===== src/rtl/shtp_pkg.sv =====
// Shared types and constants for the SHTP SPI responder.
// The optional host wake feature is enabled by defining SHTP_RESP_WAKE_EN.
package shtp_pkg;

    typedef enum logic [1:0] {
        ST_IDLE    = 2'd0,
        ST_PENDING = 2'd1,
        ST_XFER    = 2'd2
    } shtp_state_e;

    typedef enum logic [2:0] {
        CH_COMMAND      = 3'd0,
        CH_EXECUTABLE   = 3'd1,
        CH_CONTROL      = 3'd2,
        CH_REPORTS      = 3'd3,
        CH_WAKE_REPORTS = 3'd4,
        CH_GYRO         = 3'd5
    } shtp_chan_e;

    localparam int          SHTP_HDR_LEN  = 4;
    localparam int          SHTP_NUM_SEQ  = 6;
    localparam logic [15:0] SHTP_LEN_MASK = 16'h7FFF;

    // Header byte selected by its position within the 4-byte header
    function automatic logic [7:0] shtp_hdr_byte(input logic [1:0]  pos,
                                                 input logic [15:0] len,
                                                 input logic [2:0]  chan,
                                                 input logic [7:0]  seq);
        logic [7:0] b;
        case (pos)
            2'd0:    b = len[7:0];
            2'd1:    b = len[15:8];
            2'd2:    b = {5'd0, chan};
            default: b = seq;
        endcase
        return b;
    endfunction

endpackage


===== src/rtl/spi_slave_shifter.sv =====
// SPI mode 3 slave front end: input synchronisers, edge detection,
// receive shift register and transmit byte shift/load.
module spi_slave_shifter (
    input  logic       clk,
    input  logic       rst,
    input  logic       cs_n,
    input  logic       sclk,
    input  logic       mosi,
    input  logic [7:0] tx_byte,
    output logic       miso,
    output logic       cs_fall,
    output logic       cs_rise,
    output logic       byte_strobe,
    output logic       rx_valid,
    output logic [7:0] rx_data,
    output logic       rx_first,
    output logic       rx_done
);

    logic       cs_meta_reg, cs_sync_reg, cs_prev_reg;
    logic       sclk_meta_reg, sclk_sync_reg, sclk_prev_reg;
    logic       mosi_meta_reg, mosi_sync_reg;
    logic       sclk_rise, sclk_fall;
    logic [2:0] bit_cnt_reg;
    logic [6:0] rx_shift_reg;
    logic [7:0] tx_shift_reg;
    logic       sampled_reg;
    logic       first_pend_reg;

    // Two-flop synchronisers plus a history flop for edge detection
    always_ff @(posedge clk) begin
        if (rst) begin
            cs_meta_reg   <= 1'b1;
            cs_sync_reg   <= 1'b1;
            cs_prev_reg   <= 1'b1;
            sclk_meta_reg <= 1'b1;
            sclk_sync_reg <= 1'b1;
            sclk_prev_reg <= 1'b1;
            mosi_meta_reg <= 1'b0;
            mosi_sync_reg <= 1'b0;
        end else begin
            cs_meta_reg   <= cs_n;
            cs_sync_reg   <= cs_meta_reg;
            cs_prev_reg   <= cs_sync_reg;
            sclk_meta_reg <= sclk;
            sclk_sync_reg <= sclk_meta_reg;
            sclk_prev_reg <= sclk_sync_reg;
            mosi_meta_reg <= mosi;
            mosi_sync_reg <= mosi_meta_reg;
        end
    end

    assign cs_fall     = cs_prev_reg & ~cs_sync_reg;
    assign cs_rise     = ~cs_prev_reg & cs_sync_reg;
    assign sclk_rise   = ~cs_sync_reg & ~sclk_prev_reg & sclk_sync_reg;
    assign sclk_fall   = ~cs_sync_reg & sclk_prev_reg & ~sclk_sync_reg;
    assign byte_strobe = sclk_rise & (bit_cnt_reg == 3'd7);
    assign miso        = tx_shift_reg[7];

    // Receive path: sample on rising sclk, flag each completed byte
    always_ff @(posedge clk) begin
        if (rst) begin
            bit_cnt_reg    <= 3'd0;
            rx_shift_reg   <= 7'd0;
            rx_data        <= 8'd0;
            rx_valid       <= 1'b0;
            rx_first       <= 1'b0;
            rx_done        <= 1'b0;
            first_pend_reg <= 1'b0;
        end else begin
            rx_valid <= 1'b0;
            rx_first <= 1'b0;
            rx_done  <= cs_rise;
            if (cs_fall || cs_rise) begin
                // Any partial byte is dropped at a chip-select edge
                bit_cnt_reg    <= 3'd0;
                first_pend_reg <= cs_fall;
            end else if (sclk_rise) begin
                rx_shift_reg <= {rx_shift_reg[5:0], mosi_sync_reg};
                bit_cnt_reg  <= bit_cnt_reg + 3'd1;
                if (bit_cnt_reg == 3'd7) begin
                    rx_data        <= {rx_shift_reg, mosi_sync_reg};
                    rx_valid       <= 1'b1;
                    rx_first       <= first_pend_reg;
                    first_pend_reg <= 1'b0;
                end
            end
        end
    end

    // Transmit path: first bit loaded at select, later bits advance on the
    // falling edge that follows a sampling (rising) edge
    always_ff @(posedge clk) begin
        if (rst) begin
            tx_shift_reg <= 8'd0;
            sampled_reg  <= 1'b0;
        end else if (cs_rise) begin
            tx_shift_reg <= 8'd0;
            sampled_reg  <= 1'b0;
        end else if (cs_fall) begin
            tx_shift_reg <= tx_byte;
            sampled_reg  <= 1'b0;
        end else if (sclk_rise) begin
            sampled_reg <= 1'b1;
        end else if (sclk_fall && sampled_reg) begin
            sampled_reg  <= 1'b0;
            tx_shift_reg <= (bit_cnt_reg == 3'd0) ? tx_byte : {tx_shift_reg[6:0], 1'b0};
        end
    end

endmodule


===== src/rtl/shtp_spi_responder.sv =====
// SHTP packet responder on an SPI mode 3 slave link: buffers one outbound
// packet, signals the host with int_n and streams header + payload.
// Define SHTP_RESP_WAKE_EN to let a held-low ps0_wake raise an empty packet.
module shtp_spi_responder
    import shtp_pkg::*;
#(
    parameter int PAYLOAD_MAX = 64,
    parameter int WAKE_DLY    = 16
) (
    input  logic       clk,
    input  logic       rst,
    input  logic       cs_n,
    input  logic       sclk,
    input  logic       mosi,
    output logic       miso,
    output logic       int_n,
    input  logic       ps0_wake,
    input  logic       wr_en,
    input  logic [7:0] wr_data,
    input  logic       commit,
    input  logic [2:0] commit_chan,
    output logic       wr_ready,
    output logic       rx_valid,
    output logic [7:0] rx_data,
    output logic       rx_first,
    output logic       rx_done,
    output logic       overflow
);

    localparam int AW = $clog2(PAYLOAD_MAX);
    localparam int CW = AW + 1;

    shtp_state_e state_reg, state_next;
    logic [CW-1:0]  count_reg;
    logic [15:0]    len_reg;
    logic [2:0]     chan_reg;
    logic [15:0]    idx_reg;
    logic [7:0]     payload_mem [0:PAYLOAD_MAX-1];
    logic [7:0]     rd_data_reg;
    logic [AW-1:0]  rd_addr;
    logic [SHTP_NUM_SEQ*8-1:0] seq_flat;
    logic [7:0]     seq_cur;
    logic [7:0]     tx_byte;
    logic           overflow_reg;
    logic           cs_fall, cs_rise, byte_strobe;
    logic           commit_go, wake_go, wr_go, pkt_done, seq_inc;

    spi_slave_shifter u_shifter (
        .clk         (clk),
        .rst         (rst),
        .cs_n        (cs_n),
        .sclk        (sclk),
        .mosi        (mosi),
        .tx_byte     (tx_byte),
        .miso        (miso),
        .cs_fall     (cs_fall),
        .cs_rise     (cs_rise),
        .byte_strobe (byte_strobe),
        .rx_valid    (rx_valid),
        .rx_data     (rx_data),
        .rx_first    (rx_first),
        .rx_done     (rx_done)
    );

`ifdef SHTP_RESP_WAKE_EN
    localparam int WW = $clog2(WAKE_DLY + 1) + 1;
    logic          wake_meta_reg, wake_sync_reg;
    logic [WW-1:0] wake_cnt_reg;

    // Count consecutive idle cycles with the wake line held low
    always_ff @(posedge clk) begin
        if (rst) begin
            wake_meta_reg <= 1'b1;
            wake_sync_reg <= 1'b1;
            wake_cnt_reg  <= '0;
        end else begin
            wake_meta_reg <= ps0_wake;
            wake_sync_reg <= wake_meta_reg;
            if (state_reg != ST_IDLE || wake_sync_reg)
                wake_cnt_reg <= '0;
            else if (wake_cnt_reg < WW'(WAKE_DLY))
                wake_cnt_reg <= wake_cnt_reg + 1'b1;
        end
    end

    assign wake_go = (state_reg == ST_IDLE) && !wake_sync_reg &&
                     (wake_cnt_reg == WW'(WAKE_DLY - 1));
`else
    localparam int WAKE_DLY_UNUSED = WAKE_DLY;
    logic wake_unused;
    assign wake_unused = ps0_wake;
    assign wake_go     = 1'b0;
`endif

    assign commit_go = commit && (state_reg == ST_IDLE);
    assign wr_go     = wr_en && (state_reg == ST_IDLE) && (count_reg < CW'(PAYLOAD_MAX));
    assign pkt_done  = (idx_reg >= len_reg);
    assign wr_ready  = (state_reg == ST_IDLE);
    assign int_n     = (state_reg != ST_PENDING);
    assign overflow  = overflow_reg;
    assign rd_addr   = AW'(idx_reg - 16'(SHTP_HDR_LEN));

    // Packet state register
    always_ff @(posedge clk) begin
        if (rst) state_reg <= ST_IDLE;
        else     state_reg <= state_next;
    end

    // Next-state logic; a packet only counts as sent once every byte was clocked
    always_comb begin
        state_next = state_reg;
        seq_inc    = 1'b0;
        case (state_reg)
            ST_IDLE:    if (commit_go || wake_go) state_next = ST_PENDING;
            ST_PENDING: if (cs_fall) state_next = ST_XFER;
            ST_XFER: begin
                if (cs_rise) begin
                    state_next = pkt_done ? ST_IDLE : ST_PENDING;
                    seq_inc    = pkt_done;
                end
            end
            default:    state_next = ST_IDLE;
        endcase
    end

    // Payload buffer write port
    always_ff @(posedge clk) begin
        if (wr_go) payload_mem[count_reg[AW-1:0]] <= wr_data;
    end

    // Payload buffer registered read, addressed by the current byte index
    always_ff @(posedge clk) begin
        rd_data_reg <= payload_mem[rd_addr];
    end

    // Payload count, overflow flag and latched packet descriptor
    always_ff @(posedge clk) begin
        if (rst) begin
            count_reg    <= '0;
            overflow_reg <= 1'b0;
            len_reg      <= 16'(SHTP_HDR_LEN);
            chan_reg     <= 3'd0;
        end else begin
            if (seq_inc)
                count_reg <= '0;
            else if (wr_go)
                count_reg <= count_reg + 1'b1;
            if (wr_en && (state_reg == ST_IDLE) && (count_reg == CW'(PAYLOAD_MAX)))
                overflow_reg <= 1'b1;
            if (commit_go) begin
                chan_reg <= commit_chan;
                len_reg  <= (16'(count_reg) + 16'(SHTP_HDR_LEN)) & SHTP_LEN_MASK;
            end else if (wake_go) begin
                chan_reg <= CH_COMMAND;
                len_reg  <= 16'(SHTP_HDR_LEN);
            end
        end
    end

    // Outbound byte index; every select restarts the packet from byte 0
    always_ff @(posedge clk) begin
        if (rst || cs_rise || commit_go || wake_go)
            idx_reg <= 16'd0;
        else if (byte_strobe && idx_reg != 16'hFFFF)
            idx_reg <= idx_reg + 16'd1;
    end

    // Per-channel sequence counters
    genvar gi;
    generate
        for (gi = 0; gi < SHTP_NUM_SEQ; gi++) begin : g_seq
            logic [7:0] seq_reg;
            always_ff @(posedge clk) begin
                if (rst)
                    seq_reg <= 8'd0;
                else if (seq_inc && chan_reg == 3'(gi))
                    seq_reg <= seq_reg + 8'd1;
            end
            assign seq_flat[gi*8 +: 8] = seq_reg;
        end
    endgenerate

    // Sequence lookup (channels without a counter report 0) and byte mux
    always_comb begin
        seq_cur = 8'd0;
        for (int i = 0; i < SHTP_NUM_SEQ; i++) begin
            if (chan_reg == 3'(i)) seq_cur = seq_flat[i*8 +: 8];
        end
        tx_byte = 8'h00;
        if (state_reg != ST_IDLE) begin
            if (idx_reg < 16'(SHTP_HDR_LEN))
                tx_byte = shtp_hdr_byte(idx_reg[1:0], len_reg, chan_reg, seq_cur);
            else if (idx_reg < len_reg)
                tx_byte = rd_data_reg;
        end
    end

endmodule


===== config.mk =====
export PLATFORM = ihp-sg13g2
export DESIGN_NAME = shtp_spi_responder
export DESIGN_NICKNAME = d
export VERILOG_FILES = /design/src/rtl/shtp_pkg.sv /design/src/rtl/spi_slave_shifter.sv /design/src/rtl/shtp_spi_responder.sv
export SDC_FILE = /design/constraint.sdc
export NUM_CORES = 1
export LEC_CHECK = 0
export ABC_AREA = 1
export BUFFER_PORTS_ARGS = -buffer_cell sg13g2_buf_2
export CORE_MARGIN = 20
export CORE_UTILIZATION = 40
export CTS_CLUSTER_DIAMETER = 60
export DETAILED_ROUTE_END_ITERATION = 8
export GPL_ROUTABILITY_DRIVEN = 0
export HOLD_SLACK_MARGIN = 0.15
export PLACE_DENSITY = 0.65
export SYNTH_ARGS = -nofsm -noshare
export SYNTH_HDL_FRONTEND = slang
export SYNTH_HIERARCHICAL = 1
export SYNTH_SLANG_ARGS = --single-unit

===== constraint.sdc =====
create_clock -name clk -period 3.9 [get_ports clk]
set_clock_uncertainty 0.2 [all_clocks]
set_input_delay 0.39 -clock clk [delete_from_list [all_inputs] [get_ports clk]]
set_output_delay 0.39 -clock clk [all_outputs]
set_load 0.02 [all_outputs]

===== ihp-sg13g2_excerpts/config.mk =====
# Some lines of ihp-sg13g2/config.mk
# The design's config.mk overrides what is set with ?=.
export DONT_USE_CELLS += \
sg13g2_lgcp_1 \
sg13g2_sighold \
sg13g2_slgcp_1 \
sg13g2_dfrbp_2
export IO_PLACER_V ?= Metal2
export IO_PLACER_H ?= Metal3
export CORE_MARGIN ?= 17.5
export PLACE_DENSITY ?= 0.65
export MIN_ROUTING_LAYER    ?= Metal2
export MAX_ROUTING_LAYER    ?= Metal5

===== ihp-sg13g2_excerpts/tech.lef =====
# Some lines of ihp-sg13g2/lef/sg13g2_tech.lef
LAYER Metal2
  TYPE ROUTING ;
  DIRECTION VERTICAL ;
  PITCH 0.48 ;
  WIDTH 0.20 ;
END Metal2
LAYER Metal3
  TYPE ROUTING ;
  DIRECTION HORIZONTAL ;
  PITCH 0.42 ;
  WIDTH 0.20 ;
END Metal3
LAYER Metal4
  TYPE ROUTING ;
  DIRECTION VERTICAL ;
  PITCH 0.48 ;
  WIDTH 0.20 ;
END Metal4
LAYER Metal5
  TYPE ROUTING ;
  DIRECTION HORIZONTAL ;
  PITCH 0.42 ;
  WIDTH 0.20 ;
END Metal5
# Some lines of ihp-sg13g2/lef/sg13g2_stdcell.lef
SITE CoreSite
  CLASS CORE ;
  SIZE 0.48 BY 3.78 ;
END CoreSite

===== ihp-sg13g2_excerpts/setRC.tcl =====
# Some lines of ihp-sg13g2/setRC.tcl
# Resistance in kohm and capacitance in pF, per um of wire. Final timing uses extracted values instead.
set_layer_rc -layer Metal2 -resistance 2.53519E-03 -capacitance 1.69121E-04
set_layer_rc -layer Metal3 -resistance 1.54329E-03 -capacitance 1.82832E-04
set_layer_rc -layer Metal4 -resistance 6.31424E-04 -capacitance 1.66454E-04
set_layer_rc -layer Metal5 -resistance 6.84051E-04 -capacitance 8.57431E-05
set_wire_rc -signal -resistance 2.07259E-03 -capacitance 1.73072E-04
set_wire_rc -clock -resistance 2.48603E-03 -capacitance 1.44812E-04

===== ihp-sg13g2_excerpts/cells.lib =====
/* An excerpt, not the whole library; the values are those that the flow read. Cells: for some kinds
   of gate, the type with the most instances after synthesis of the first run. It also covers part
   of the worst setup path after layout of the first run. Delay tables are given for some arcs of
   that path. Everything else is left out. */
/* ihp-sg13g2/lib/sg13g2_stdcell_typ_1p20V_25C.lib */
library (sg13g2_stdcell_typ_1p20V_25C) {
  delay_model : table_lookup;
  capacitive_load_unit (1,pf);
  leakage_power_unit : "1pW";
  time_unit : "1ns";
  voltage_unit : "1V";
  nom_temperature : 25;
  nom_voltage : 1.2;
  operating_conditions (sg13g2_stdcell_typ_1p20V_25C) {
    process : 1;
    temperature : 25;
    voltage : 1.2;
  }
  lu_table_template (TIMING_DELAY_7x7ds1) {
    variable_1 : input_net_transition;
    variable_2 : total_output_net_capacitance;
  }
  cell (sg13g2_a22oi_1) {
    area : 10.8486;
    cell_leakage_power : 138.865;
    pin (Y) {
      direction : "output";
      function : "!((A1*A2)+(B1*B2))";
    }
    pin (A1) {
      direction : "input";
      capacitance : 0.00310361;
    }
    pin (A2) {
      direction : "input";
      capacitance : 0.00309569;
    }
    pin (B1) {
      direction : "input";
      capacitance : 0.00303787;
    }
    pin (B2) {
      direction : "input";
      capacitance : 0.00301539;
    }
  }
  cell (sg13g2_buf_1) {
    area : 7.2576;
    cell_leakage_power : 110.317;
    pin (X) {
      direction : "output";
      function : "A";
    }
    pin (A) {
      direction : "input";
      capacitance : 0.00226339;
    }
  }
  cell (sg13g2_dfrbpq_1) {
    area : 48.9888;
    cell_leakage_power : 510.516;
    pin (Q) {
      direction : "output";
      function : "IQ";
    }
    pin (CLK) {
      direction : "input";
      capacitance : 0.00276968;
    }
    pin (D) {
      direction : "input";
      capacitance : 0.00141962;
    }
    pin (RESET_B) {
      direction : "input";
      capacitance : 0.00508666;
    }
    ff (IQ,IQN) {
      clear : "RESET_B'";
      clocked_on : "CLK";
      next_state : "D";
    }
  }
  cell (sg13g2_dlygate4sd3_1) {
    area : 16.3296;
    pin (X) {
      direction : "output";
      function : "A";
      timing () {
        related_pin : "A";
        timing_sense : positive_unate;
        timing_type : combinational;
        cell_rise (TIMING_DELAY_7x7ds1) {
          index_1 ("0.0186, 0.0966, 0.174, 0.3294, 0.6408, 1.263, 2.5074");
          index_2 ("0.001, 0.0234, 0.039, 0.0648, 0.108, 0.18, 0.3");
          values ( \
            "0.345051, 0.422955, 0.467798, 0.540285, 0.660611, 0.859992, 1.19218", \
            "0.385669, 0.463611, 0.508373, 0.581009, 0.70106, 0.900757, 1.23277", \
            "0.415674, 0.493533, 0.53849, 0.610883, 0.731079, 0.930462, 1.26296", \
            "0.461351, 0.539393, 0.584227, 0.656789, 0.776793, 0.976513, 1.30874", \
            "0.528205, 0.60632, 0.651133, 0.723748, 0.843957, 1.04332, 1.37549", \
            "0.623385, 0.701443, 0.746487, 0.818748, 0.938895, 1.13876, 1.4709", \
            "0.743936, 0.822147, 0.867085, 0.939523, 1.05976, 1.25922, 1.59155" \
          );
        }
      }
    }
    pin (A) {
      direction : "input";
      capacitance : 0.00150175;
    }
  }
  cell (sg13g2_nand2_1) {
    area : 7.2576;
    cell_leakage_power : 81.2456;
    pin (Y) {
      direction : "output";
      function : "!(A*B)";
    }
    pin (A) {
      direction : "input";
      capacitance : 0.00288593;
    }
    pin (B) {
      direction : "input";
      capacitance : 0.00297812;
    }
  }
  cell (sg13g2_nor2_1) {
    area : 7.2576;
    pin (Y) {
      direction : "output";
      function : "!(A+B)";
      timing () {
        related_pin : "B";
        timing_sense : negative_unate;
        timing_type : combinational;
        cell_rise (TIMING_DELAY_7x7ds1) {
          index_1 ("0.0186, 0.0966, 0.174, 0.3294, 0.6408, 1.263, 2.5074");
          index_2 ("0.001, 0.0234, 0.039, 0.0648, 0.108, 0.18, 0.3");
          values ( \
            "0.0354437, 0.167884, 0.257977, 0.406183, 0.654438, 1.06774, 1.75696", \
            "0.0583183, 0.203188, 0.293381, 0.442158, 0.690831, 1.10461, 1.79402", \
            "0.0706742, 0.236449, 0.327929, 0.476635, 0.725244, 1.14, 1.82824", \
            "0.0875366, 0.294866, 0.395804, 0.54924, 0.798443, 1.21217, 1.90141", \
            "0.110238, 0.382659, 0.507416, 0.682432, 0.944948, 1.36212, 2.05097", \
            "0.139966, 0.503209, 0.664244, 0.885028, 1.19355, 1.64636, 2.34522", \
            "0.178398, 0.659607, 0.878351, 1.16965, 1.5666, 2.11326, 2.89652" \
          );
        }
      }
    }
    pin (A) {
      direction : "input";
      capacitance : 0.00304068;
    }
    pin (B) {
      direction : "input";
      capacitance : 0.00291906;
    }
  }
  cell (sg13g2_o21ai_1) {
    area : 9.072;
    cell_leakage_power : 126.64;
    pin (Y) {
      direction : "output";
      function : "!((A1+A2)*B1)";
      timing () {
        related_pin : "A2";
        timing_sense : negative_unate;
        timing_type : combinational;
        cell_rise (TIMING_DELAY_7x7ds1) {
          index_1 ("0.0186, 0.0966, 0.174, 0.3294, 0.6408, 1.263, 2.5074");
          index_2 ("0.001, 0.0234, 0.039, 0.0648, 0.108, 0.18, 0.3");
          values ( \
            "0.0584838, 0.216364, 0.323736, 0.501108, 0.797254, 1.29094, 2.11355", \
            "0.0878974, 0.251992, 0.359716, 0.537206, 0.834034, 1.32767, 2.1505", \
            "0.108542, 0.286795, 0.394957, 0.572486, 0.869307, 1.3633, 2.186", \
            "0.138326, 0.351492, 0.466028, 0.646014, 0.942668, 1.43697, 2.25916", \
            "0.182284, 0.454787, 0.590403, 0.787454, 1.09313, 1.58775, 2.4096", \
            "0.246029, 0.602823, 0.773941, 1.01491, 1.36082, 1.8818, 2.7062", \
            "0.341258, 0.812032, 1.03885, 1.34698, 1.78162, 2.39048, 3.28783" \
          );
        }
      }
    }
    pin (A1) {
      direction : "input";
      capacitance : 0.00337155;
    }
    pin (A2) {
      direction : "input";
      capacitance : 0.0033406;
    }
    pin (B1) {
      direction : "input";
      capacitance : 0.00320963;
    }
  }
}

# == Use of the excerpt's cells after synthesis of the first run ==
# synth_cells_by_type
lib_cell,count,area_um2
nand2_1,822,5965.7
dfrbpq_1,644,31548.8
o21ai_1,558,5062.2
buf_1,307,2228.1
a22oi_1,209,2267.4
nor2_1,94,682.2
types not in the excerpt (28),746,7379.2
total,3380,55133.5

# == Cell delays on the worst setup path of the routed design of the first run ==
# Extracted parasitics: loads include the wires, and delays are computed at the effective capacitance, not at the whole load.
# layout_path_start
kind,input-to-reg
input_arrival_ns,0.3900
# layout_arcs
lib_cell,pins,edges,wire_delay_in_ns,input_transition_ns,load_cap_pF,arc_delay_ns
dlygate4sd3_1,A->X,rise->rise,0.0000,0.0001,0.0052,0.3499
buf_2,A->X,rise->rise,0.0001,0.0421,0.0158,0.0899
nand3_1,C->Y,rise->fall,0.0004,0.0430,0.0394,0.2972
nor2_1,B->Y,fall->rise,0.0010,0.3421,0.0250,0.3090
inv_1,A->Y,rise->fall,0.0004,0.2627,0.0073,0.0926
nor2_1,B->Y,fall->rise,0.0000,0.0671,0.0177,0.1541
buf_1,A->X,rise->rise,0.0003,0.1647,0.0861,0.3408
nand2_1,A->Y,rise->fall,0.0038,0.3537,0.0195,0.2325
buf_1,A->X,fall->fall,0.0004,0.2450,0.0360,0.2057
o21ai_1,A2->Y,fall->rise,0.0004,0.1184,0.0066,0.1355
dlygate4sd3_1,A->X,rise->rise,0.0001,0.1105,0.0039,0.4011
# layout_capture
t_arrival_ns,3.0053
required_ns,3.9266
slack_ns,0.9214

==> key figures, run 1 <==
Clock network
  – Clock Path Buffers: 3
  – Post_cts resized: 0
  – Clock transition at path regs: 0.02 ns
  – CTS Sinks: 644
  – H-tree depth: 4
  – Root Driver: buf_16
  – Post-CTS Setup Inserts: 0
  – CTS Buf Count: 108
  – CTS tree: done
  – Clock Latency Late Sink: 0.36 ns

Timing
  – Measured slew at the worst slew-check pin: 0.9505 ns
  – Setup TNS: 0 ns
  – Hold Vio Cnt, Final: 0
  – Fin crit share: 0.7638
  – Min Tclk post-route: 2.979 ns
  – Slew margin rel.: 0.6209
  – Fmax: 0.3357 GHz
  – Slew Limit Fails: 0
  – Max-fanout violation count: 1
  – Unrepaired setup endpoints after global routing: false
  – Final setup viols: 0

Floorplanning
  – Die height: 411.3 um
  – Core Area: 136000 sq um
  – Top Ports: 34
  – DIE AREA: 169200 sq um
  – Std-Cell Rows: 97
  – Die Wd: 411.3 um
  – Well Taps: 0
  – Starting Density: 0.4053

Power and ir drop
  – Internal power: 13720 uW
  – Comb pwr share: 0.030
  – PD cells: 216.7 nW/um^2
  – Sequential share of power: 0.563
  – Net Sw Power: 2517 uW
  – Power share of the clock group: 0.407
  – Switching Share: 0.1550
  – Peak VDD IR: 0.01233 V
  – Leakage: 4.351 uW

GRT
  – First-pass GRT wire length: 196200 um
  – Initial antenna violation count: 0
  – Vias in the first global route: 28120
  – GR Overflow Total: 0
  – Largest net degree at the start of global routing: 17
  – GRT Total Usage: 0.09681

Setup path
  – CP top delay family: buffers and inverters
  – Startpoint Class: primary input
  – Worst Path Required: 3.93 ns
  – Worst path max stage delay: 0.40 ns
  – Reg2reg start: state_reg[0]$_SDFFE_PP0P_
  – Crit-path slowest cell: dlygate4sd3_1
  – Reg2reg end: payload_mem[43][6]$_DFFE_PP_
  – R2R depth: 10
  – Worst Path Arrival: 3.01 ns
  – CP cell instances: dlygate4sd3_1, buf_2, nand3_1, nor2_1, inv_1, nor2_1, buf_1, nand2_1, buf_1, o21ai_1, dlygate4sd3_1
  – CP Capture Type: flop
  – R2r setup slk: 1.01 ns
  – Critical Path Fanout Max: 8
  – Buf+Inv Stages, Crit Path: 6
  – WS Path Type: primary input to flop

Place
  – # port buffers: 32
  – Post-DP HPWL: 87160 um
  – Area of placed instances: 59880 sq um

Finish
  – Layout Nets: 4772
  – Final instance area: 74920 sq um
  – Area grow syn2layout: 35.86%
  – Number of flip-flops in the largest register: 512
  – ANT cells: 0
  – FILL cells: 7315
  – Layout cell share with drive strength beyond 1: 0.04835

Detailed routing
  – Avg WL per Cell: 26.67 um
  – Pre-antenna DRT Iters: 5
  – Antenna viol nets, final: 0
  – Avg Vias per Cell: 5.805
  – # DRC: 0
  – Initial DRC count: 1508
  – Via count: 27850
  – Total Wirelength: 128000 um

Logic synthesis
  – Most instantiated library cell after synthesis: nand2_1
  – Primary FF master, synth: dfrbpq_1
  – Seq/Total Area, Yosys: 0.5722
  – Mean post-synth cell area: 16.31 sq um
  – Synth unique cells: 34
  – Compound-cell area share of the yosys netlist: 0.1840
  – Synth top cells by count: 822 x nand2_1, 644 x dfrbpq_1, 558 x o21ai_1, 307 x buf_1, 209 x a22oi_1
  – Largest area contributor in the synthesized netlist: dfrbpq_1
  – Synth top area cells: dfrbpq_1 57%, nand2_1 11%, o21ai_1 9.2%
  – Mux cell area share after synthesis: 0
  – Post-Syn Instances: 3380
  – Synthesis-stage register bit count: 644
  – Post-synthesis xor/xnor area fraction: 0.01132
  – Main combinational cell family by area after synthesis: compound AO/OA/AOI/OAI gates
  – Post-Syn Area: 55140 sq um
  – Post-synth top area share: 0.5722
  – Simple-gate area share of the yosys netlist: 0.1685
  – Yosys Warn Count: 4

Run status
  – Status: finished with violations
  – Failing checks: max-fanout violations

Min path
  – Hold Crit Start: g_seq[3].seq_reg[3]$_SDFFE_PP0P_
  – Hold EP: g_seq[3].seq_reg[3]$_SDFFE_PP0P_
  – Hold Path Class: flop to flop
  – Hold Path Depth: 2

Flow run
  – MaxCap Viol Count: 0
layer usage:
metal	wire length, um	GRT usage	vias to the layer above	share of wire
Metal1	-	-	14120	-
Metal4	5381	0.002634	23	0.042
Metal3	58990	0.1616	764	0.46
Metal2	63460	0.2293	12950	0.50
Metal5	142	0	-	0.0011
worst register-to-register path: cells and delay by family (launching register included):
| family | cells | stage delay (ns) |
|---|---|---|
| flip-flops | 1 | 0.19 |
| AND/OR/NAND/NOR | 5 | 1.20 |
| buffers and inverters | 4 | 1.04 |
| AO/OA/AOI/OAI | 1 | 0.14 |
cells in the final DEF (no fill, tap or decap), types with 41 or more instances in the layout:
cell type      synthesis  layout
nor2b_1               50      50
a221oi_1              44      44
o21ai_1              558     558
buf_1                307     360
a21oi_1              178     178
buf_16                 1     114
nand2_1              822     822
buf_2                 36      41
a22oi_1              209     209
inv_1                103     115
dlygate4sd3_1          0     580
nor2_1                94      94
nand3_1               81      81
dfrbpq_1             644     644
tiehi                  2     644
power by group through the flow:
stage | sequential (uW) | clock, uW | combinational (uW)
finish | 9150 | 6600 | 490
global route | 9150 | 6880 | 541
CTS | 9140 | 6610 | 471
detailed placement | 9220 | 0 | 328
global placement | 9220 | 0 | 323
floorplan | 9200 | 0 | 239
area by class of cell:
type | instances | area [sq um] | share of cell area
clock buffers | 121 | 5336 | 0.07123
inverters | 110 | 611.5 | 0.008162
clock inverters | 34 | 228.6 | 0.003052
flip-flops and latches | 644 | 31550 | 0.4211
multi-input cells | 2264 | 20060 | 0.2678
tie cells | 644 | 4674 | 0.06239
repair buffers | 981 | 12460 | 0.1663
through the flow:
step,utilization,power (uW),cells,hold slack (ns),setup WS [ns]
floorplan,-,9444,4022,0.04636,2.095
global placement,0.4402,9543,4063,0.04897,1.235
detailed placement,0.4402,9551,4063,0.05243,1.207
CTS,0.5507,16230,4798,0.1505,1.078
global route,0.5507,16570,4798,0.1718,0.7716
finish,0.5507,16240,4798,0.1484,0.9214
worst max path at each step:
stage,from,cells past startpoint,end
after detailed placement,idx_reg[3]$_SDFFE_PP0P_,13,u_shifter/tx_shift_reg[7]$_SDFFE_PP0P_
final,wr_en,11,payload_mem[43][6]$_DFFE_PP_
after global routing,state_reg[0]$_SDFFE_PP0P_,10,payload_mem[43][6]$_DFFE_PP_
after global placement,wr_en,10,payload_mem[11][3]$_DFFE_PP_
after floorplan,idx_reg[1]$_SDFFE_PP0P_,16,idx_reg[12]$_SDFFE_PP0P_
after CTS,wr_en,12,payload_mem[43][6]$_DFFE_PP_
logic make-up (layout without fill, tap and decap cells):
group	Yosys count	after routing
xor gates and xnor gates	43	43
and+or+nand+nor	1189	1189
DFF	644	644
AOI/OAI and AO/OA	1032	1032
other	2	644
buffers and inverters	470	1246
what timing repair did:
| item | 4_1_cts | 5_1_grt |
|---|---|---|
| hold endpoints to repair | 575 | 0 |
| setup endpoints to repair | 0 | 0 |
| hold buffers | 580 | 0 |
(Power assumes the default switching activity.)
==> inputs of run 2 (changes only) <==
--- a/config.mk
+++ b/config.mk
@@ -13,7 +13,7 @@
 export DETAILED_ROUTE_END_ITERATION = 8
 export GPL_ROUTABILITY_DRIVEN = 0
 export HOLD_SLACK_MARGIN = 0.15
-export PLACE_DENSITY = 0.65
+export PLACE_DENSITY = 0.67
 export SYNTH_ARGS = -nofsm -noshare
 export SYNTH_HDL_FRONTEND = slang
 export SYNTH_HIERARCHICAL = 1
==> constraint.sdc (replaced) <==
create_clock -name clk -period 2.5 [get_ports clk]
set_clock_uncertainty 0.2 [all_clocks]
set_input_delay 0.25 -clock clk [delete_from_list [all_inputs] [get_ports clk]]
set_output_delay 0.25 -clock clk [all_outputs]
set_load 0.02 [all_outputs]
==> key figures, run 2 (synthesized netlist as in run 1, its figures left out) <==
Timing
  – Hold Vio Cnt, Final: 0 (unchanged)
  – Fmax: 0.4328 GHz
  – Final setup viols: 0 (unchanged)
  – Fin crit share: 0.9242
  – Max-fanout violation count: 1 (unchanged)
  – Slew margin rel.: 0.7743 (+0.1534)
  – Min Tclk post-route: 2.310 ns
  – Measured slew at the worst slew-check pin: 0.5660 ns (-0.3846 ns)
  – Setup TNS: 0 ns (unchanged)
  – Unrepaired setup endpoints after global routing: false
  – Slew Limit Fails: 0 (unchanged)

Place
  – Post-DP HPWL: 86800 um (-0.42%)
  – # port buffers: 32 (unchanged)

Finish
  – Layout Nets: 4847 (+1.6%)
  – Layout cell share with drive strength beyond 1: 0.05979 (+0.01144)
  – FILL cells: 7160 (-2.1%)
  – Sequential cell area: 31550 sq um (unchanged)
  – Final core occ: 0.5570 (+0.006361)
  – Area grow syn2layout: 37.43%
  – Commonest non-fill, non-tap cell in the layout: nand2_1
  – Most frequent cells in the layout: 817 x nand2_1, 644 x dfrbpq_1, 644 x tiehi, 588 x dlygate4sd3_1, 558 x o21ai_1
  – Footprint of the multi-input gates: 20080 sq um (+0.11%)
  – ANT cells: 0 (unchanged)
  – Number of flip-flops in the largest register: 512 (unchanged)

Setup path
  – Buf+Inv Stages, Crit Path: 4 (-2)
  – WS Path Type: flop to flop
  – R2r setup slk: 0.19 ns (-0.82 ns)
  – Critical Path Fanout Max: 8 (unchanged)
  – Crit-path slowest cell: dlygate4sd3_1
  – CP cell instances: nor2_1, nand3_1, buf_1, nor3_1, buf_2, nand2_1, buf_1, nand2_1, o21ai_1, dlygate4sd3_1
  – Worst Path Required: 2.53 ns (-1.40 ns)
  – Worst Path Arrival: 2.34 ns (-0.67 ns)
  – CP top delay family: buffers and inverters
  – CP Capture Type: flop
  – Worst path max stage delay: 0.39 ns (about the same)
  – Startpoint Class: flop

GRT
  – Initial antenna violation count: 0 (unchanged)
  – First-pass GRT wire length: 195800 um (-0.17%)
  – GR Overflow Total: 0 (unchanged)
  – GRT Total Usage: 0.09611 (-0.0007019)
  – Vias in the first global route: 28350 (+0.83%)
  – Largest net degree at the start of global routing: 17 (unchanged)

Detailed routing
  – Avg WL per Cell: 26.13 um (-2.0%)
  – Avg Vias per Cell: 5.796 (-0.15%)
  – Pre-antenna DRT Iters: 5 (unchanged)
  – Via count: 28210 (+1.3%)
  – # DRC: 0 (unchanged)
  – Total Wirelength: 127200 um (-0.61%)
  – Antenna viol nets, final: 0 (unchanged)
  – Initial DRC count: 1606 (+6.5%)

Clock network
  – Clock Path Buffers: 3 (unchanged)
  – CTS Sinks: 644 (unchanged)
  – Clock Latency Late Sink: 0.35 ns (about the same)
  – CTS Buf Count: 107 (-0.93%)
  – CTS tree: done
  – Clock transition at path regs: 0.02 ns (about the same)
  – Root Driver: buf_16
  – H-tree depth: 4 (unchanged)

Floorplanning
  – Well Taps: 0 (unchanged)
  – Top Ports: 34 (unchanged)
  – Std-Cell Rows: 97 (unchanged)
  – Core Area: 136000 sq um (unchanged)
  – Die height: 411.3 um (unchanged)
  – DIE AREA: 169200 sq um (unchanged)
  – Die Wd: 411.3 um (unchanged)
  – Starting Density: 0.4053 (unchanged)

Run status
  – Status: finished with violations
  – Failing checks: max-fanout violations

Power and ir drop
  – Leakage: 4.335 uW (-0.39%)
  – Total power draw: 25340 uW (+56%)
  – Peak VDD IR: 0.01395 V (+13%)
  – PD cells: 334.4 nW/um^2 (+54%)

Min path
  – Hold Path Class: flop to flop

Flow run
  – MaxCap Viol Count: 0 (unchanged)
## run 2: cell count changes in the layout (fill, tap and decap cells not counted), moves of 5 or more
cell | previous run | this run
buf_1 | 360 | 368
inv_2 | 28 | 17
nand2_2 | 15 | 20
nand2_1 | 822 | 817
buf_8 | 7 | 14
dlygate4sd3_1 | 580 | 588
buf_2 | 41 | 87
buf_4 | 0 | 9
## run 2: tightest hold or removal path, stage by stage (launching register included)
cell,delay (ns)
dfrbpq_1,0.20
nand2_1,0.05
a21oi_1,0.05
## run 2: power by group
group          switching [uW]  total (uW)  internal (uW)
clock                    3360       10300           6920
sequential               65.6       14300          14200
combinational             447         783            335
## run 2: cell type report
type	count	area share
Clock buffer	123	0.07104
Clock inverter	25	0.002251
Inverter	110	0.008069
Multi-Input combinational cell	2264	0.2650
Sequential cell	644	0.4163
Tie cell	644	0.06168
Timing Repair Buffer	1057	0.1756
## run 2: layer usage
metal	wire length (um)	global-route usage	share of wire
Metal5	140	0	0.0011
Metal4	6305	0.003446	0.050
Metal3	57290	0.1572	0.45
Metal2	63460	0.2309	0.50
## run 2: repair_timing
| item | CTS | global route |
|---|---|---|
| setup buffers | 0 | 5 |
| endpoints found under the hold margin | 588 | 0 |
| setup endpoints to repair | 0 | 47 |
| gates resized for setup | 0 | 9 |
| hold buffers | 588 | 0 |
## run 2: worst paths after layout
| check | to | cells past startpoint | startpoint |
|---|---|---|---|
| worst min register to register | g_seq[3].seq_reg[7]$_SDFFE_PP0P_ | 2 | g_seq[3].seq_reg[7]$_SDFFE_PP0P_ |
| worst min-delay path | g_seq[3].seq_reg[7]$_SDFFE_PP0P_ | 2 | g_seq[3].seq_reg[7]$_SDFFE_PP0P_ |
| worst max-delay path | payload_mem[12][3]$_DFFE_PP_ | 10 | state_reg[0]$_SDFFE_PP0P_ |
| worst max register to register | payload_mem[12][3]$_DFFE_PP_ | 10 | state_reg[0]$_SDFFE_PP0P_ |
## run 2: through the flow
step	std cells	area [sq um]	worst slack (ns)	hold WS (ns)
global placement	4126	60550	0.1175	0.04987
CTS	4862	75710	0.08346	0.1509
floorplan	4022	59800	0.6953	0.04636
finish	4867	75780	0.1896	0.1423
global route	4867	75780	0.007730	0.1660
detailed placement	4126	60550	0.09634	0.05108
==> inputs of run 3 (changes only) <==
--- a/config.mk
+++ b/config.mk
@@ -8,12 +8,12 @@
 export ABC_AREA = 1
 export BUFFER_PORTS_ARGS = -buffer_cell sg13g2_buf_2
 export CORE_MARGIN = 20
-export CORE_UTILIZATION = 40
+export CORE_UTILIZATION = 45
 export CTS_CLUSTER_DIAMETER = 60
 export DETAILED_ROUTE_END_ITERATION = 8
 export GPL_ROUTABILITY_DRIVEN = 0
 export HOLD_SLACK_MARGIN = 0.15
-export PLACE_DENSITY = 0.67
+export PLACE_DENSITY = 0.73
 export SYNTH_ARGS = -nofsm -noshare
 export SYNTH_HDL_FRONTEND = slang
 export SYNTH_HIERARCHICAL = 1
==> key figures, run 3 (synthesized netlist as in run 1, its figures left out) <==
Clock network
  – CTS tree: done
  – H-tree depth: 4 (unchanged)
  – Root Driver: buf_16
  – Clock transition at path regs: 0.02 ns (about the same)
  – Clock Path Buffers: 3 (unchanged)
  – CTS Buf Count: 105 (-1.9%)
  – Clock Latency Late Sink: 0.35 ns (about the same)
  – CTS Sinks: 644 (unchanged)

Finish
  – Number of flip-flops in the largest register: 512 (unchanged)
  – Most frequent cells in the layout: 821 x nand2_1, 644 x dfrbpq_1, 644 x tiehi, 594 x dlygate4sd3_1, 558 x o21ai_1
  – Layout Nets: 4851 (+0.083%)
  – Final core occ: 0.6302 (+0.07314)
  – Commonest non-fill, non-tap cell in the layout: nand2_1
  – Post-route non-filler standard cell count: 4865 (-0.041%)
  – Layout cell share with drive strength beyond 1: 0.05736 (-0.002430)
  – Area grow syn2layout: 37.37% (about the same)

Setup path
  – Startpoint Class: flop
  – Worst Path Arrival: 2.38 ns (+0.04 ns)
  – Crit-path slowest cell: dlygate4sd3_1
  – CP Capture Type: flop
  – Worst Path Required: 2.53 ns (about the same)
  – WS Path Type: flop to flop
  – Critical Path Fanout Max: 8 (unchanged)
  – Worst path max stage delay: 0.39 ns (about the same)
  – CP cell instances: nor2_1, nand3_1, buf_4, buf_2, nor3_1, buf_1, nand2_1, buf_1, nand2_1, o21ai_1, dlygate4sd3_1

Floorplanning
  – Die height: 390.1 um (-5.2%)
  – Core Area: 120200 sq um (-12%)
  – DIE AREA: 152100 sq um (-10%)
  – Die Wd: 390.1 um (-5.2%)
  – Well Taps: 0 (unchanged)
  – Top Ports: 34 (unchanged)
  – Std-Cell Rows: 91 (-6.2%)
  – Starting Density: 0.4587 (+0.05343)

Timing
  – Max-fanout violation count: 1 (unchanged)
  – Fin crit share: 0.9418 (+0.01764)
  – Hold Vio Cnt, Final: 0 (unchanged)
  – Unrepaired setup endpoints after global routing: true
  – Slew Limit Fails: 0 (unchanged)
  – Min Tclk post-route: 2.354 ns (+0.04409 ns)
  – Fmax: 0.4247 GHz (-1.9%)
  – Slew margin rel.: 0.7984 (+0.02415)
  – Final setup viols: 0 (unchanged)
  – Final Hold Slack: 0.1440 ns (+0.001618 ns)
  – Measured slew at the worst slew-check pin: 0.5054 ns (-0.06056 ns)

GRT
  – Initial antenna violation count: 0 (unchanged)
  – GRT Total Usage: 0.1097 (+0.01361)
  – Vias in the first global route: 28810 (+1.6%)
  – First-pass GRT wire length: 201000 um (+2.6%)
  – GR Overflow Total: 0 (unchanged)
  – Largest net degree at the start of global routing: 17 (unchanged)

Detailed routing
  – Metal3 routed WL: 57090 um (-0.34%)
  – Avg Vias per Cell: 5.937 (+2.4%)
  – Avg WL per Cell: 26.84 um (+2.7%)
  – Antenna viol nets, final: 0 (unchanged)
  – DRT Metal2 WL: 64870 um (+2.2%)
  – Metal4 Wirelength: 8414 um (+33%)
  – # DRC: 0 (unchanged)
  – Total Wirelength: 130600 um (+2.7%)
  – Via count: 28890 (+2.4%)
  – Initial DRC count: 1862 (+16%)
  – Pre-antenna DRT Iters: 5 (unchanged)

Power and ir drop
  – Net Sw Power: 3883 uW (+0.19%)
  – Peak VDD IR: 0.009933 V (-29%)
  – Power share of the clock group: 0.401 (-0.005)
  – Comb pwr share: 0.032 (about the same)
  – Internal power: 21290 uW (-0.81%)
  – Total power draw: 25170 uW (-0.66%)
  – Switching Share: 0.1543 (+0.001310)
  – PD cells: 332.3 nW/um^2 (-0.61%)
  – Sequential share of power: 0.567 (+0.004)
  – Leakage: 3.376 uW (-22%)

Min path
  – Hold Path Class: flop to flop

Run status
  – Status: finished with violations
  – Failing checks: max-fanout violations

Place
  – # port buffers: 32 (unchanged)
  – Placed cells: 4129 (+0.073%)
  – Post-DP HPWL: 86420 um (-0.43%)

Flow run
  – MaxCap Viol Count: 0 (unchanged)
==> run 3: cell count changes in the layout (fill, tap and decap cells not counted), sizes merged <==
| cell | change |
|---|---|
| antennanp | +1 |
| buf | -6 |
| inv | -3 |
| dlygate4sd3 | +6 |
==> run 3: layout make-up <==
cell class / instances / area [sq um]
diodes: 1 / 5.443
clock buffers: 117 / 5242
clock inverters: 22 / 163.3
fillers: 5737 / 44450
inverters: 110 / 611.5
multi-input cells: 2264 / 20070
flip-flops and latches: 644 / 31550
tie cells: 644 / 4674
repair buffers: 1063 / 13430
==> run 3: final timing paths <==
kind / from / endpoint / slack, ns / cells after the start
setup / recovery: state_reg[0]$_SDFFE_PP0P_ / payload_mem[44][3]$_DFFE_PP_ / 0.15 / 11
hold / removal: g_seq[1].seq_reg[7]$_SDFFE_PP0P_ / g_seq[1].seq_reg[7]$_SDFFE_PP0P_ / 0.14 / 2
setup reg to reg: state_reg[0]$_SDFFE_PP0P_ / payload_mem[44][3]$_DFFE_PP_ / 0.15 / 11
hold reg to reg: g_seq[1].seq_reg[7]$_SDFFE_PP0P_ / g_seq[1].seq_reg[7]$_SDFFE_PP0P_ / 0.14 / 2
==> run 3: metrics by stage <==
step / setup WS (ns) / setup TNS, ns / area (sq um)
2_1_floorplan: 0.6953 / 0 / 59800
3_3_place_gp: 0.1912 / 0 / 60600
3_5_place_dp: 0.1952 / 0 / 60600
4_1_cts: 0.05306 / 0 / 75710
5_1_grt: -0.03176 / -0.1824 / 75740
6_report: 0.1455 / 0 / 75750
==> run 3: worst max-delay path: cells and delay by family (launching register included) <==
family | cells | cell delay [ns]
and+or+nand+nor | 5 | 0.65
AOI/OAI and AO/OA | 1 | 0.05
buffers and inverters | 5 | 1.14
DFF | 1 | 0.19
==> run 3: layer usage <==
metal	vias up	track usage	share of wire
Metal5	-	0.0003994	0.0017
Metal4	19	0.006631	0.064
Metal3	1176	0.1734	0.44
Metal2	13440	0.2681	0.50
Metal1	14250	-	-
==> run 3: timing repair <==
| action | 4_1_cts | 5_1_grt |
|---|---|---|
| setup buffers | 0 | 2 |
| hold endpoints to repair | 585 | 0 |
| hold buffers | 594 | 0 |
| endpoints found under the setup margin | 0 | 28 |
| resized for setup | 0 | 3 |
==> run 3: power by group through the flow <==
stage,sequential [uW],combinational (uW),clock (uW)
after CTS,14300,758,10100
after global placement,14400,506,0
after floorplan,14400,373,0
after detailed placement,14400,518,0
after global routing,14300,874,10500
final,14300,797,10100
